`src/rtl/fetch_stage_pkg.sv`:
```
// fetch_stage_pkg: shared constants and state encoding for the fetch stage
package fetch_stage_pkg;
  localparam logic [31:0] NOP_INSTR    = 32'h0000_0000;
  localparam logic [31:0] PC_RESET_DEF = 32'h0000_0000;
  localparam logic [31:0] PC_INC_DEF   = 32'd4;
  typedef enum logic [1:0] {BOOT, RUN, HOLD} state_e;
endpackage

```
`src/rtl/fetch_stage_if.sv`:
```
// fetch_stage_if: hazard/redirect inputs, imem port and IF/ID outputs of the fetch stage
interface fetch_stage_if;
  logic        stall;
  logic        branch_taken;
  logic [31:0] branch_target;
  logic [31:0] inst_addr;
  logic [31:0] inst_data;
  logic [31:0] if_id_instr;
  logic [31:0] if_id_pc4;
  logic        if_id_valid;
  logic        align_err;
  logic [15:0] fetch_count;
  logic [7:0]  stall_count;
  modport master (
    output stall, branch_taken, branch_target, inst_data,
    input  inst_addr, if_id_instr, if_id_pc4, if_id_valid, align_err, fetch_count, stall_count
  );
  modport slave (
    input  stall, branch_taken, branch_target, inst_data,
    output inst_addr, if_id_instr, if_id_pc4, if_id_valid, align_err, fetch_count, stall_count
  );
endinterface

```
`src/rtl/fetch_stage_pc_unit.sv`:
```
// pc_unit: program counter with reset, redirect load, hold and sequential increment
module pc_unit #(
  parameter logic [31:0] PC_RESET = 32'h0000_0000,
  parameter logic [31:0] PC_INC   = 32'd4
) (
  input  logic        clk,
  input  logic        Reset,
  input  logic        hold,
  input  logic        load,
  input  logic [31:0] load_value,
  output logic [31:0] pc
);
  logic [31:0] pc_q, pc_d;
  always_comb pc_d = load ? load_value : hold ? pc_q : pc_q + PC_INC;
  always_ff @(posedge clk)
    if (Reset) pc_q <= PC_RESET;
    else pc_q <= pc_d;
  assign pc = pc_q;
endmodule

```
`src/rtl/fetch_stage.sv`:
```
// fetch_stage: BOOT/RUN/HOLD fetch FSM driving the PC, the IF/ID register and fetch/stall counters
module fetch_stage
  import fetch_stage_pkg::*;
#(
  parameter logic [31:0] PC_RESET = PC_RESET_DEF,
  parameter logic [31:0] PC_INC   = PC_INC_DEF
) (
  input logic          clk,
  input logic          Reset,
  fetch_stage_if.slave bus
);
  state_e      state_q, state_d;
  logic [31:0] pc, if_id_instr_q, if_id_instr_d, if_id_pc4_q, if_id_pc4_d;
  logic        if_id_valid_q, if_id_valid_d, align_err_q, align_err_d;
  logic [15:0] fetch_count_q, fetch_count_d;
  logic [7:0]  stall_count_q, stall_count_d;
  logic        br, adv, stl;
  pc_unit #(.PC_RESET(PC_RESET), .PC_INC(PC_INC)) u_pc (
    .clk        (clk),
    .Reset      (Reset),
    .hold       (!br && (bus.stall || state_q == BOOT)),
    .load       (br),
    .load_value ({bus.branch_target[31:2], 2'b00}),
    .pc         (pc)
  );
  // redirect outranks stall; BOOT neither fetches nor counts stalls
  always_comb begin
    br            = bus.branch_taken;
    stl           = !br && bus.stall && state_q != BOOT;
    adv           = !br && !bus.stall && state_q != BOOT;
    state_d       = (!br && bus.stall) ? HOLD : RUN;
    if_id_instr_d = br ? NOP_INSTR : adv ? bus.inst_data : if_id_instr_q;
    if_id_pc4_d   = br ? 32'h0 : adv ? pc + PC_INC : if_id_pc4_q;
    if_id_valid_d = br ? 1'b0 : adv ? 1'b1 : if_id_valid_q;
    align_err_d   = align_err_q || (br && bus.branch_target[1:0] != 2'b00);
    fetch_count_d = adv ? fetch_count_q + 16'd1 : fetch_count_q;
    stall_count_d = (stl && stall_count_q != 8'hFF) ? stall_count_q + 8'd1 : stall_count_q;
  end
  always_ff @(posedge clk)
    if (Reset) begin
      state_q       <= BOOT;
      if_id_instr_q <= NOP_INSTR;
      if_id_pc4_q   <= 32'h0;
      if_id_valid_q <= 1'b0;
      align_err_q   <= 1'b0;
      fetch_count_q <= 16'h0;
      stall_count_q <= 8'h0;
    end else begin
      state_q       <= state_d;
      if_id_instr_q <= if_id_instr_d;
      if_id_pc4_q   <= if_id_pc4_d;
      if_id_valid_q <= if_id_valid_d;
      align_err_q   <= align_err_d;
      fetch_count_q <= fetch_count_d;
      stall_count_q <= stall_count_d;
    end
  assign bus.inst_addr   = pc;
  assign bus.if_id_instr = if_id_instr_q;
  assign bus.if_id_pc4   = if_id_pc4_q;
  assign bus.if_id_valid = if_id_valid_q;
  assign bus.align_err   = align_err_q;
  assign bus.fetch_count = fetch_count_q;
  assign bus.stall_count = stall_count_q;
endmodule

```
`src/flat_wrapper.sv`:
```
// flat-port wrapper written by rule: the top's interface ports become plain ports
module fetch_stage_flat import fetch_stage_pkg::*;
#(
  parameter logic [31:0] PC_RESET = PC_RESET_DEF,
  parameter logic [31:0] PC_INC   = PC_INC_DEF
)
  (clk, Reset, bus_stall, bus_branch_taken, bus_branch_target, bus_inst_data, bus_inst_addr, bus_if_id_instr, bus_if_id_pc4, bus_if_id_valid, bus_align_err, bus_fetch_count, bus_stall_count);
  fetch_stage_if bus_i ();
  input logic clk;
  input logic Reset;
  input wire logic [$bits(bus_i.stall)-1:0] bus_stall;
  input wire logic [$bits(bus_i.branch_taken)-1:0] bus_branch_taken;
  input wire logic [$bits(bus_i.branch_target)-1:0] bus_branch_target;
  input wire logic [$bits(bus_i.inst_data)-1:0] bus_inst_data;
  output wire logic [$bits(bus_i.inst_addr)-1:0] bus_inst_addr;
  output wire logic [$bits(bus_i.if_id_instr)-1:0] bus_if_id_instr;
  output wire logic [$bits(bus_i.if_id_pc4)-1:0] bus_if_id_pc4;
  output wire logic [$bits(bus_i.if_id_valid)-1:0] bus_if_id_valid;
  output wire logic [$bits(bus_i.align_err)-1:0] bus_align_err;
  output wire logic [$bits(bus_i.fetch_count)-1:0] bus_fetch_count;
  output wire logic [$bits(bus_i.stall_count)-1:0] bus_stall_count;
  assign bus_i.stall = bus_stall;
  assign bus_i.branch_taken = bus_branch_taken;
  assign bus_i.branch_target = bus_branch_target;
  assign bus_i.inst_data = bus_inst_data;
  assign bus_inst_addr = bus_i.inst_addr;
  assign bus_if_id_instr = bus_i.if_id_instr;
  assign bus_if_id_pc4 = bus_i.if_id_pc4;
  assign bus_if_id_valid = bus_i.if_id_valid;
  assign bus_align_err = bus_i.align_err;
  assign bus_fetch_count = bus_i.fetch_count;
  assign bus_stall_count = bus_i.stall_count;
  fetch_stage #(.PC_RESET(PC_RESET), .PC_INC(PC_INC)) u_core (.clk(clk), .Reset(Reset), .bus(bus_i));
endmodule
```
`config.mk`:
```
export PLATFORM = ihp-sg13g2
export DESIGN_NAME = fetch_stage_flat
export DESIGN_NICKNAME = d
export VERILOG_FILES = /design/src/rtl/fetch_stage_pkg.sv /design/src/rtl/fetch_stage_if.sv /design/src/rtl/fetch_stage_pc_unit.sv /design/src/rtl/fetch_stage.sv /design/src/flat_wrapper.sv
export SDC_FILE = /design/constraint.sdc
export NUM_CORES = 1
export LEC_CHECK = 0
export BUFFER_PORTS_ARGS = -buffer_cell sg13g2_buf_2
export CORE_MARGIN = 22
export CORE_UTILIZATION = 30
export DETAILED_ROUTE_END_ITERATION = 8
export PLACE_DENSITY = 0.6
export SKIP_CTS_REPAIR_TIMING = 1
export SLEW_MARGIN = 40
export SYNTH_ARGS = -nofsm -noshare
export SYNTH_HDL_FRONTEND = slang
export SYNTH_SLANG_ARGS = --single-unit
```
`constraint.sdc`:
```
create_clock -name clk -period 1.8 [get_ports clk]
set_clock_uncertainty 0.05 [all_clocks]
set_input_delay 0.54 -clock clk [delete_from_list [all_inputs] [get_ports clk]]
set_output_delay 0.54 -clock clk [all_outputs]
set_load 0.005 [all_outputs]
```
## Yosys cells after proc, flatten, opt, wreduce, memory -nomap -nowiden

Index checks and enable logic that the tools add are counted.

- Bits in registers: 124
- Word-level logic and storage cells: 32

- Add/subtract/negate cells: 3
- Eq/ne operators: 2
- Mux-type cells: 3
- Reductions and logical operators: 15

Operators by type and width:

| operator | number |
|---|---|
| 32-bit 2-to-1 mux | 2 |
| 32-bit by 3-bit adder with 32-bit output, second input constant | 1 |
| 16-bit by 1-bit adder with 16-bit output, second input constant | 1 |
| 8-bit by 1-bit adder with 8-bit output, second input constant | 1 |
| 8-bit inequality test, second input constant | 1 |
| 1-bit logical AND | 7 |
| 2-bit nonzero test | 2 |
| 1-bit zero test | 2 |
| 2-bit zero test | 1 |
| 1-bit logical OR | 2 |
| 2-bit 2-to-1 mux | 1 |
| 2-bit inequality test, second input constant | 1 |
| 2-bit OR reduction | 1 |

## Longest topological paths before layout

Gate-level depths: netlist of run 1.

- Depth in word-level cells: 5
- Mapped depth: 9
- Depth with buffers taken out: 5

## By module

From an unflattened synthesis of run 1, not the netlist that was laid out.

- Cells, all modules: 704
- Area total of the unflattened synthesis: 11619.4 um2

Modules (own cells, without submodules):

| module | instances | cells an instance | area an instance (um2) | sequential area each (um2) |
|---|---|---|---|---|
| fetch_stage | 1 | 487 | 8233.7 | 4507.0 |
| pc_unit | 1 | 217 | 3385.7 | 1567.6 |

## Worst setup path after synthesis of run 1

OpenSTA, ideal clock, no wires.

- Path kind: input to register
- Start: input port bus_stall
- End: register u_core.u_pc.pc_q[31] (netlist: u_core.u_pc.pc[31])
- Arrival: 1.277 ns
- Required time: 1.622 ns
- Path slack: 0.344 ns
- Stages: 7
- Cell sequence: buf_2 -> inv_1 -> nand3_1 -> buf_1 -> nor4_2 -> xnor2_1 -> a21oi_1

- Cells in the longest elaborated chain, start to end: 3

RTL lines:

| what | line | RTL |
|---|---|---|
| from (decl) | flat_wrapper.sv:11 | `input wire logic [$bits(bus_i.stall)-1:0] bus_stall;` |
| 1-bit logical OR | fetch_stage.sv:21 | `.hold (!br && (bus.stall \|\| state_q == BOOT)),` |
| 1-bit logical AND | fetch_stage.sv:21 |  |
| 2-bit inequality test (no line) | n/a |  |
| to (signal assigned) | fetch_stage_pc_unit.sv:17 | `else pc_q <= pc_d;` |
| to (decl) | fetch_stage_pc_unit.sv:13 | `logic [31:0] pc_q, pc_d;` |

No other way between the ends.
A chain may end at the register's enable or synchronous reset.

## Final worst setup path of run 1

- Start: register u_core.u_pc.pc_q[11] (netlist: u_core.u_pc.pc[11])
- End: register u_core.if_id_pc4_q[27] (netlist: u_core.bus.if_id_pc4[27])

- Cells in the longest elaborated chain, start to end: 1

RTL lines:

| what | line | RTL |
|---|---|---|
| 32-bit by 3-bit adder with 32-bit output | fetch_stage.sv:33 | `if_id_pc4_d = br ? 32'h0 : adv ? pc + PC_INC : if_id_pc4_q;` |
| to (signal assigned) | fetch_stage.sv:51 | `if_id_pc4_q <= if_id_pc4_d;` |
| to (decl) | fetch_stage.sv:13 | `logic [31:0] pc, if_id_instr_q, if_id_instr_d, if_id_pc4_q, if_id_pc4_d;` |

No other way between the ends.

==> run metrics, run 1 <==
synth warn=1; TritonRoute pass-1 iters=4; cell taking the most area after synthesis=dfrbpq_1; P_leak=1460 nW; Final Instance Area=15500 um^2; Pwr Total=7.86 mW; pins over their fanout limit=1; Top Usage Layer GRT=Metal2; Area Growth Syn to Fin=35.2%; GRT Total Usage=slightly below 7%; crit path DAT=1.81 ns; hpwl dp=23.0 mm; PwrDens=slightly above 500 nW/um^2; Die Ht=between 200 and 250 um; commonest cells after routing, fill and taps aside=buf_2, dfrbpq_1, tiehi, nand2_1, a21oi_1; VDD IR-drop max=roughly 9.5 mV; Metal4 Resource Use GR=less than 1%; core box area=37600 um^2; hold_ws=around 0.24 ns; starting density of the core=30.5%; sequential-to-total area share from yosys stat=51.4%; RSZ-0062 raised after global routing=false; Clock power frac=approximately 47%; most common cell after layout, fill and taps aside=buf_2; WP buf/inv=1; Sw Ratio=17.2%; leading post-synthesis cells by cell area=dfrbpq_1, a21oi_1, nand2_1; startpoint types=flop; Die ar.=around 57000 um^2; Fmax=around 620 MHz; failing checks=fanout limit; Reg clk slew, reported paths=0.02 ns; Vias=5622; Cell Rows=51; Metal3 usage=11.0%; Mapped Cells=680; Slew HR=84.8%; final net count=1119; share of layout cells above drive strength 1=25.0%; Comb power frac=approximately 5%; post-synthesis compound-gate area fraction=between 10% and 20%; max-slew violation count=0; final period utilization=90.3%; Critical Path RT=1.99 ns; Post-Syn Area=11400 um^2; diode count=0; CP Max Fanout=8; routability cong.=0.553; H-tree depth=5; total CTS buffers=49; post-synthesis xor/xnor area fraction=9.39%; simple logic cell fraction of the synthesized area=20.7%; worst slew pin tran=0.382 ns; Vias/cell=5.32; Post-DP Area=13900 um^2; worst setup margin=between 0.15 and 0.2 ns; DRC errors left=0; setup violators final=0; Worst R2R Setup Slack=0.18 ns; grt Metal2 use=approximately 17%; CP Class=reg -> reg; Clock Sink Count=120; setup_tns=0 ns; type of the worst min-delay path=reg -> reg; critical path's largest stage delay=between 0.3 and 0.4 ns; Yosys reg bits=120; Flop pwr share=47.8%; IO Port Bufs=between 150 and 200; CP delay by family, top=simple AND/OR/NAND/NOR gates; Internal=6.51 mW; vias in the first global route=6073; Final Critical Period=1.62 ns; largest net degree at the start of global routing=17; sequence of cells on the critical path=nand4_1 > nor4_2 > buf_1 > nand4_1 > xor2_1 > a21oi_1; worst skew pair latency=0.37 ns; Final ANT Viol Nets=0; Root Buffer=buf_8; DR WL/cell=around 27 um; first-pass GRT wire length=43.7 mm; n_taps=0; Die Wd=239 um; P_sw=1.35 mW; Longest Clk Path Bufs=3; Ports=190; First DRT Iteration DRCs=191; WL final=roughly 29 mm; Synth Area per Inst=16.8 um^2; pre-CTS setup slack=~0.085 ns; run status=finished, violations left; Worst setup EP type=flop; mux cell area share after synthesis=0%; Max-cap violations=0; CTS tree=built; initial antenna violation count=0; Synth top area share=between 50% and 60%; Congestion Overflow GR=0; synth unique cells=34; Filler cells=2390; largest family of logic cells by synthesized area=simple AND/OR/NAND/NOR gates; Hold Fails Final Rpt=0; slowest CP cell=nand4_1; crit-path most repeated cell=nand4_1
-- state kept, by name, summed over array words and instances, names as in the netlist --
signal                  count
u_core.bus.if_id_valid      1
u_core.state_q              2
u_core.bus.if_id_instr     32
u_core.u_pc.pc             30
u_core.bus.align_err        1
u_core.bus.if_id_pc4       30
u_core.bus.stall_count      8
u_core.bus.fetch_count     16
-- cell usage after synthesis, drive strengths merged --
cell type / number
o21ai: 50
xor2: 41
tielo: 1
and2: 6
a221oi: 1
or4: 2
nor3: 17
dfrbpq: 120
xnor2: 33
and4: 7
nand2: 103
nor4: 11
nor2: 48
or2: 2
nor2b: 1
tiehi: 1
buf: 65
nand4: 24
or3: 1
a21oi: 93
and3: 9
nand2b: 1
inv: 15
nand3: 28
-- cell families after synthesis --
group                  count (synthesis)
XOR/XNOR                              74
buffers and inverters                 80
other                                  2
flip-flops                           120
AND/OR/NAND/NOR                      260
AO/OA/AOI/OAI                        144
-- metal layers --
layer   up-vias  wire, um
Metal1     3027         -
Metal4        0       558
Metal2     2531     15500
Metal3       64     12900
Metal5        -         0
-- worst paths after layout --
path	start	end	depth (start not counted)
min reg2reg	u_core.bus.if_id_valid	u_core.bus.if_id_valid	2
max reg2reg	u_core.u_pc.pc[11]	u_core.bus.if_id_pc4[27]	6
max	u_core.u_pc.pc[11]	u_core.bus.if_id_pc4[27]	6
min	u_core.bus.if_id_valid	u_core.bus.if_id_valid	2
-- worst min-delay path, delay by kind of cell, from the launching register on --
family | cells | cell delay [ns]
flops | 1 | 0.17
buf+inv | 1 | 0.03
compound gates | 1 | 0.05
-- area by class of cell --
| type | count | area, um^2 | share of cell area [%] |
|---|---|---|---|
| flip-flops and latches | 120 | 5880 | 38.0 |
| multi-input cells | 478 | 4760 | 30.8 |
| repair buffers | 263 | 2290 | 14.8 |
| clock buffers | 49 | 1500 | 9.73 |
| tie cells | 124 | 900 | 5.82 |
| inverters | 15 | 81.6 | 0.528 |
| clock inverters | 8 | 43.5 | 0.282 |
-- power groups by stage --
stage          registers (mW)  clock network (mW)  logic [mW]
2_1_floorplan            3.78                   0       0.224
3_3_place_gp             3.79                   0       0.390
3_5_place_dp             3.79                   0       0.392
4_1_cts                  3.76                3.77       0.394
5_1_grt                  3.77                3.91       0.443
6_report                 3.76                3.71       0.390
-- per-stage QoR --
| step | utilization [%] | std cells |
|---|---|---|
| global placement | 37.0 | 1000 |
| finish | 41.2 | 1057 |
| global route | 41.2 | 1057 |
| floorplan | - | 802 |
| detailed placement | 37.0 | 1000 |
| CTS | 41.2 | 1057 |
(Power assumes the default switching activity.)
==> inputs of run 2 (changes only) <==
- CORE_UTILIZATION: 30 -> 54
- PLACE_DENSITY: 0.6 -> 0.93
==> run metrics, run 2 (synthesized netlist as in run 1, its figures left out) <==
hpwl dp=21.6 mm (was 23.0 mm); First DRT Iteration DRCs=388 (was 191); Slew HR=83.4% (was 84.8%); max reg flops=32 (unchanged); Die ar.=35900 um^2 (was 57300 um^2); Congestion Overflow GR=0 (unchanged); n_taps=0 (unchanged); FF/Latch Area=5880 um^2 (unchanged); IO Port Bufs=185 (unchanged); setup violators final=0 (unchanged); Worst R2R Setup Slack=0.1 ns (was 0.18 ns); Max-cap violations=0 (unchanged); failing checks=fanout limit (unchanged); R2R depth=6 (unchanged); hold endpoint=u_core.bus.if_id_instr[27] (was u_core.bus.if_id_valid); Ports=190 (unchanged); crit-path most repeated cell=nand4_1 (unchanged); CP delay by family, top=simple AND/OR/NAND/NOR gates (unchanged); Worst setup EP type=flop (unchanged); H-tree depth=5 (unchanged); Vias=5960 (was 5622); slowest CP cell=nand4_1 (unchanged); reg2reg start=u_core.u_pc.pc[11] (unchanged); first-pass GRT wire length=42.3 mm (was 43.7 mm); commonest cells after routing, fill and taps aside=buf_2, dfrbpq_1, tiehi, nand2_1, a21oi_1 (unchanged); pins over their fanout limit=1 (unchanged); hold_ws=0.248 ns (was 0.236 ns); r2r endpoint=u_core.bus.if_id_pc4[31] (was u_core.bus.if_id_pc4[27]); area of the multi-input gates=4760 um^2 (unchanged); WL final=28.3 mm (was 28.9 mm); PwrDens=507 nW/um^2 (was 508 nW/um^2); RSZ-0062 raised after global routing=false (unchanged); Vias/cell=5.65 (was 5.32); routability cong.=0.555 (was 0.553); largest net degree at the start of global routing=17 (unchanged); crit path DAT=1.89 ns (was 1.81 ns); Reg clk slew, reported paths=0.02 ns (about the same); final period utilization=94.6% (was 90.3%); core box area=20900 um^2 (was 37600 um^2); Cell Rows=38 (was 51); Final Instance Area=15500 um^2 (about the same); Die Ht=190 um (was 239 um); run status=finished, violations left (unchanged); P_leak=449 nW (was 1460 nW); diode count=0 (unchanged); Die Wd=190 um (was 239 um); share of layout cells above drive strength 1=25.2% (was 25.0%); Critical Path RT=1.99 ns (about the same); vias in the first global route=5935 (was 6073); fin util=74.2% (was 41.2%); max-slew violation count=0 (unchanged); GRT Total Usage=10.4% (was 6.76%); total CTS buffers=49 (unchanged); sequence of cells on the critical path=nand4_1 > nor4_2 > buf_1 > nand4_1 > xor2_1 > a21oi_2 (was nand4_1 > nor4_2 > buf_1 > nand4_1 > xor2_1 > a21oi_1); final net count=1116 (was 1119); Filler cells=914 (was 2390); DR WL/cell=26.8 um (was 27.4 um); critical path's largest stage delay=0.30 ns (was 0.32 ns); CTS tree=built (unchanged); Root Buffer=buf_8 (unchanged); Post-DP Area=13900 um^2 (about the same); final cell count without fillers=1054 (was 1057); worst skew pair latency=0.36 ns (was 0.37 ns); Area Growth Syn to Fin=35.4% (was 35.2%); VDD IR-drop max=8.22 mV (was 9.51 mV); WP buf/inv=1 (unchanged); Hold Path Stages=2 (unchanged); DRC errors left=0 (unchanged); Longest Clk Path Bufs=3 (unchanged); Final Critical Period=1.70 ns (was 1.62 ns); startpoint types=flop (unchanged); setup_tns=0 ns (unchanged); hold path start=u_core.bus.if_id_instr[27] (was u_core.bus.if_id_valid); CP Class=reg -> reg (unchanged); Fmax=587 MHz (was 615 MHz); starting density of the core=54.8% (was 30.5%); most common cell after layout, fill and taps aside=buf_2 (unchanged); Hold Fails Final Rpt=0 (unchanged); worst slew pin tran=0.415 ns (was 0.382 ns); Clock Sink Count=120 (unchanged); initial antenna violation count=0 (unchanged); Cells after DPL=997 (was 1000); type of the worst min-delay path=reg -> reg (unchanged); TritonRoute pass-1 iters=4 (unchanged); Final ANT Viol Nets=0 (unchanged); CP Max Fanout=8 (unchanged)
[run 2: report_power, final]
group	internal, mW	total [mW]	switching (mW)
Sequential	3.71	3.77	0.0574
Clock	2.64	3.69	1.05
Combinational	0.164	0.395	0.231
Total	6.51	7.85	1.34
[run 2: layout make-up]
cell class | instances | share of cell area (%)
Sequential cell | 120 | 37.9
Inverter | 15 | 0.527
Tie cell | 124 | 5.81
Multi-Input combinational cell | 478 | 30.8
Clock inverter | 8 | 0.281
Clock buffer | 49 | 9.71
Timing Repair Buffer | 260 | 15.0
[run 2: per-stage QoR]
stage / worst slack, ns / total power [mW]
global placement: 0.124 / 4.16
floorplan: 0.344 / 4.00
finish: 0.0974 / 7.85
CTS: 0.118 / 7.86
detailed placement: 0.0258 / 4.17
global route: 0.0208 / 8.05
[run 2: worst max path at each step]
stage,from,end,slack (ns),cells past startpoint
2_1_floorplan,bus_stall,u_core.u_pc.pc[31],0.34,7
3_3_place_gp,bus_stall,u_core.bus.if_id_instr[12],0.12,7
3_5_place_dp,bus_stall,u_core.bus.if_id_instr[3],0.03,8
4_1_cts,u_core.u_pc.pc[11],u_core.bus.if_id_pc4[31],0.12,6
5_1_grt,u_core.u_pc.pc[10],u_core.bus.if_id_pc4[31],0.02,6
6_report,u_core.u_pc.pc[11],u_core.bus.if_id_pc4[31],0.1,6
[run 2: metal layers]
| layer | global-route usage, % | share of wire [%] | wire, um | vias to the layer above |
|---|---|---|---|---|
| Metal5 | 0 | 0 | 0 | - |
| Metal2 | 28.1 | 55 | 15500 | 2715 |
| Metal3 | 15.0 | 41 | 11500 | 235 |
| Metal1 | - | - | - | 3010 |
| Metal4 | 0.125 | 4.5 | 1270 | 0 |
[run 2: worst register-to-register path, stage by stage, from the launching register on]
cell and delay, ns:
dfrbpq_1 0.25, nand4_1 0.30, nor4_2 0.30, buf_1 0.24, nand4_1 0.20, xor2_1 0.15, a21oi_2 0.08
==> inputs of run 3 (changes only) <==
- TNS_END_PERCENT: unset -> 1
- clock period: 1.8 -> 1.7 ns (I/O delays scaled with it)
==> run metrics, run 3 (synthesized netlist as in run 1, its figures left out) <==
H-tree depth=5 (unchanged); share of layout cells above drive strength 1=25.2% (about the same); DR WL/cell=26.2 um (was 26.8 um); initial antenna violation count=0 (unchanged); total CTS buffers=49 (unchanged); GRT Total Usage=10.3% (was 10.4%); Fmax=647 MHz (was 587 MHz); worst slew pin tran=0.384 ns (was 0.415 ns); Die ar.=35900 um^2 (unchanged); FF/Latch Area=5880 um^2 (unchanged); largest net degree at the start of global routing=17 (unchanged); Internal=6.90 mW (was 6.51 mW); Max-cap violations=0 (unchanged); failing checks=fanout limit (unchanged); area of the multi-input gates=4760 um^2 (unchanged); Die Ht=190 um (unchanged); RSZ-0062 raised after global routing=false (unchanged); Reg clk slew, reported paths=0.03 ns (was 0.02 ns); commonest cells after routing, fill and taps aside=buf_2, dfrbpq_1, tiehi, nand2_1, a21oi_1 (unchanged); Comb power frac=5.0% (about the same); Clock power frac=47.0% (about the same); TritonRoute pass-1 iters=4 (unchanged); Pwr Total=8.30 mW (was 7.85 mW); Final Critical Period=1.55 ns (was 1.70 ns); Final Instance Area=15500 um^2 (about the same); P_sw=1.40 mW (was 1.34 mW); Root Buffer=buf_8 (unchanged); CP Max Fanout=8 (unchanged); WL Metal3=11.3 mm (was 11.5 mm); Area Growth Syn to Fin=35.5% (was 35.4%); Cells after DPL=1000 (was 997); final period utilization=90.9% (was 94.6%); Final ANT Viol Nets=0 (unchanged); Worst setup EP type=flop (unchanged); most common cell after layout, fill and taps aside=buf_2 (unchanged); Slew HR=84.7% (was 83.4%); Ports=190 (unchanged); vias in the first global route=5951 (was 5935); Metal2 Wirelength=15.2 mm (was 15.5 mm); First DRT Iteration DRCs=404 (was 388); Flop pwr share=48.0% (about the same); Post-DP Area=13900 um^2 (about the same); Cell Rows=38 (unchanged); Vias=5960 (unchanged); first-pass GRT wire length=41.7 mm (was 42.3 mm); hold_ws=0.248 ns (about the same); VDD IR-drop max=7.41 mV (was 8.22 mV); IO Port Bufs=185 (unchanged); WL final=27.7 mm (was 28.3 mm); fin util=74.2% (about the same); type of the worst min-delay path=reg -> reg (unchanged); CTS tree=built (unchanged); Sw Ratio=16.9% (was 17.0%); Filler cells=934 (was 914); Congestion Overflow GR=0 (unchanged); CP Class=reg -> reg (unchanged); Critical Path RT=1.89 ns (was 1.99 ns); Vias/cell=5.63 (was 5.65); run status=finished, violations left (unchanged); final net count=1121 (was 1116); PwrDens=535 nW/um^2 (was 507 nW/um^2); final cell count without fillers=1059 (was 1054); Longest Clk Path Bufs=3 (unchanged); hpwl dp=21.4 mm (was 21.6 mm); DRC errors left=0 (unchanged); P_leak=443 nW (was 449 nW); routability cong.=0.557 (was 0.555); starting density of the core=54.8% (unchanged); max-slew violation count=0 (unchanged); core box area=20900 um^2 (unchanged); pins over their fanout limit=1 (unchanged); Clock Sink Count=120 (unchanged); diode count=0 (unchanged); setup violators final=0 (unchanged); worst skew pair latency=0.37 ns (was 0.36 ns); startpoint types=flop (unchanged); Metal4 WL post-DR=1.21 mm (was 1.27 mm); Hold Fails Final Rpt=0 (unchanged); crit path DAT=1.74 ns (was 1.89 ns); n_taps=0 (unchanged); Die Wd=190 um (unchanged); max reg flops=32 (unchanged)
## run 3: changes by cell type in the layout (fill, tap and decap cells not counted), sizes merged
cell,delta
buf,+5
## run 3: area by class of cell
class | count | area share [%]
Multi-Input combinational cell | 478 | 30.7
Clock buffer | 49 | 9.70
Sequential cell | 120 | 37.9
Timing Repair Buffer | 265 | 15.0
Clock inverter | 8 | 0.281
Inverter | 15 | 0.527
Tie cell | 124 | 5.80
## run 3: per-stage QoR
stage,TNS (ns),setup WS (ns)
after global routing,0,0.0475
after detailed placement,-0.495,-0.0877
after floorplan,0,0.274
after global placement,0,0.137
final,0,0.155
after CTS,0,0.0847
## run 3: power groups by stage
stage / combinational, mW / clock [mW] / sequential, mW
final: 0.417 / 3.90 / 3.98
after global routing: 0.462 / 4.07 / 3.99
after global placement: 0.392 / 0 / 4.01
after detailed placement: 0.403 / 0 / 4.01
after floorplan: 0.237 / 0 / 4.00
after CTS: 0.410 / 3.92 / 3.98
## run 3: critical path, cell delays in order (launching register included)
cell and delay [ns]:
dfrbpq_1 0.25, nand4_1 0.14, buf_1 0.15, or4_1 0.25
buf_1 0.20, nor4_2 0.18, xnor2_1 0.13, a21oi_1 0.08
## run 3: path summary, 6_finish.rpt
check,from,endpoint,slack (ns),cells after the start
min,u_core.bus.if_id_instr[23],u_core.bus.if_id_instr[23],0.25,2
max reg2reg,u_core.u_pc.pc[12],u_core.u_pc.pc[30],0.15,7
min reg2reg,u_core.bus.if_id_instr[23],u_core.bus.if_id_instr[23],0.25,2
max,u_core.u_pc.pc[12],u_core.u_pc.pc[30],0.15,7
## run 3: per-layer routing
metal	share of wire [%]	global-route usage [%]	vias up
Metal5	0.047	0	-
Metal4	4.4	0.287	2
Metal3	41	14.8	185
Metal2	55	27.6	2747
Metal1	-	-	3026
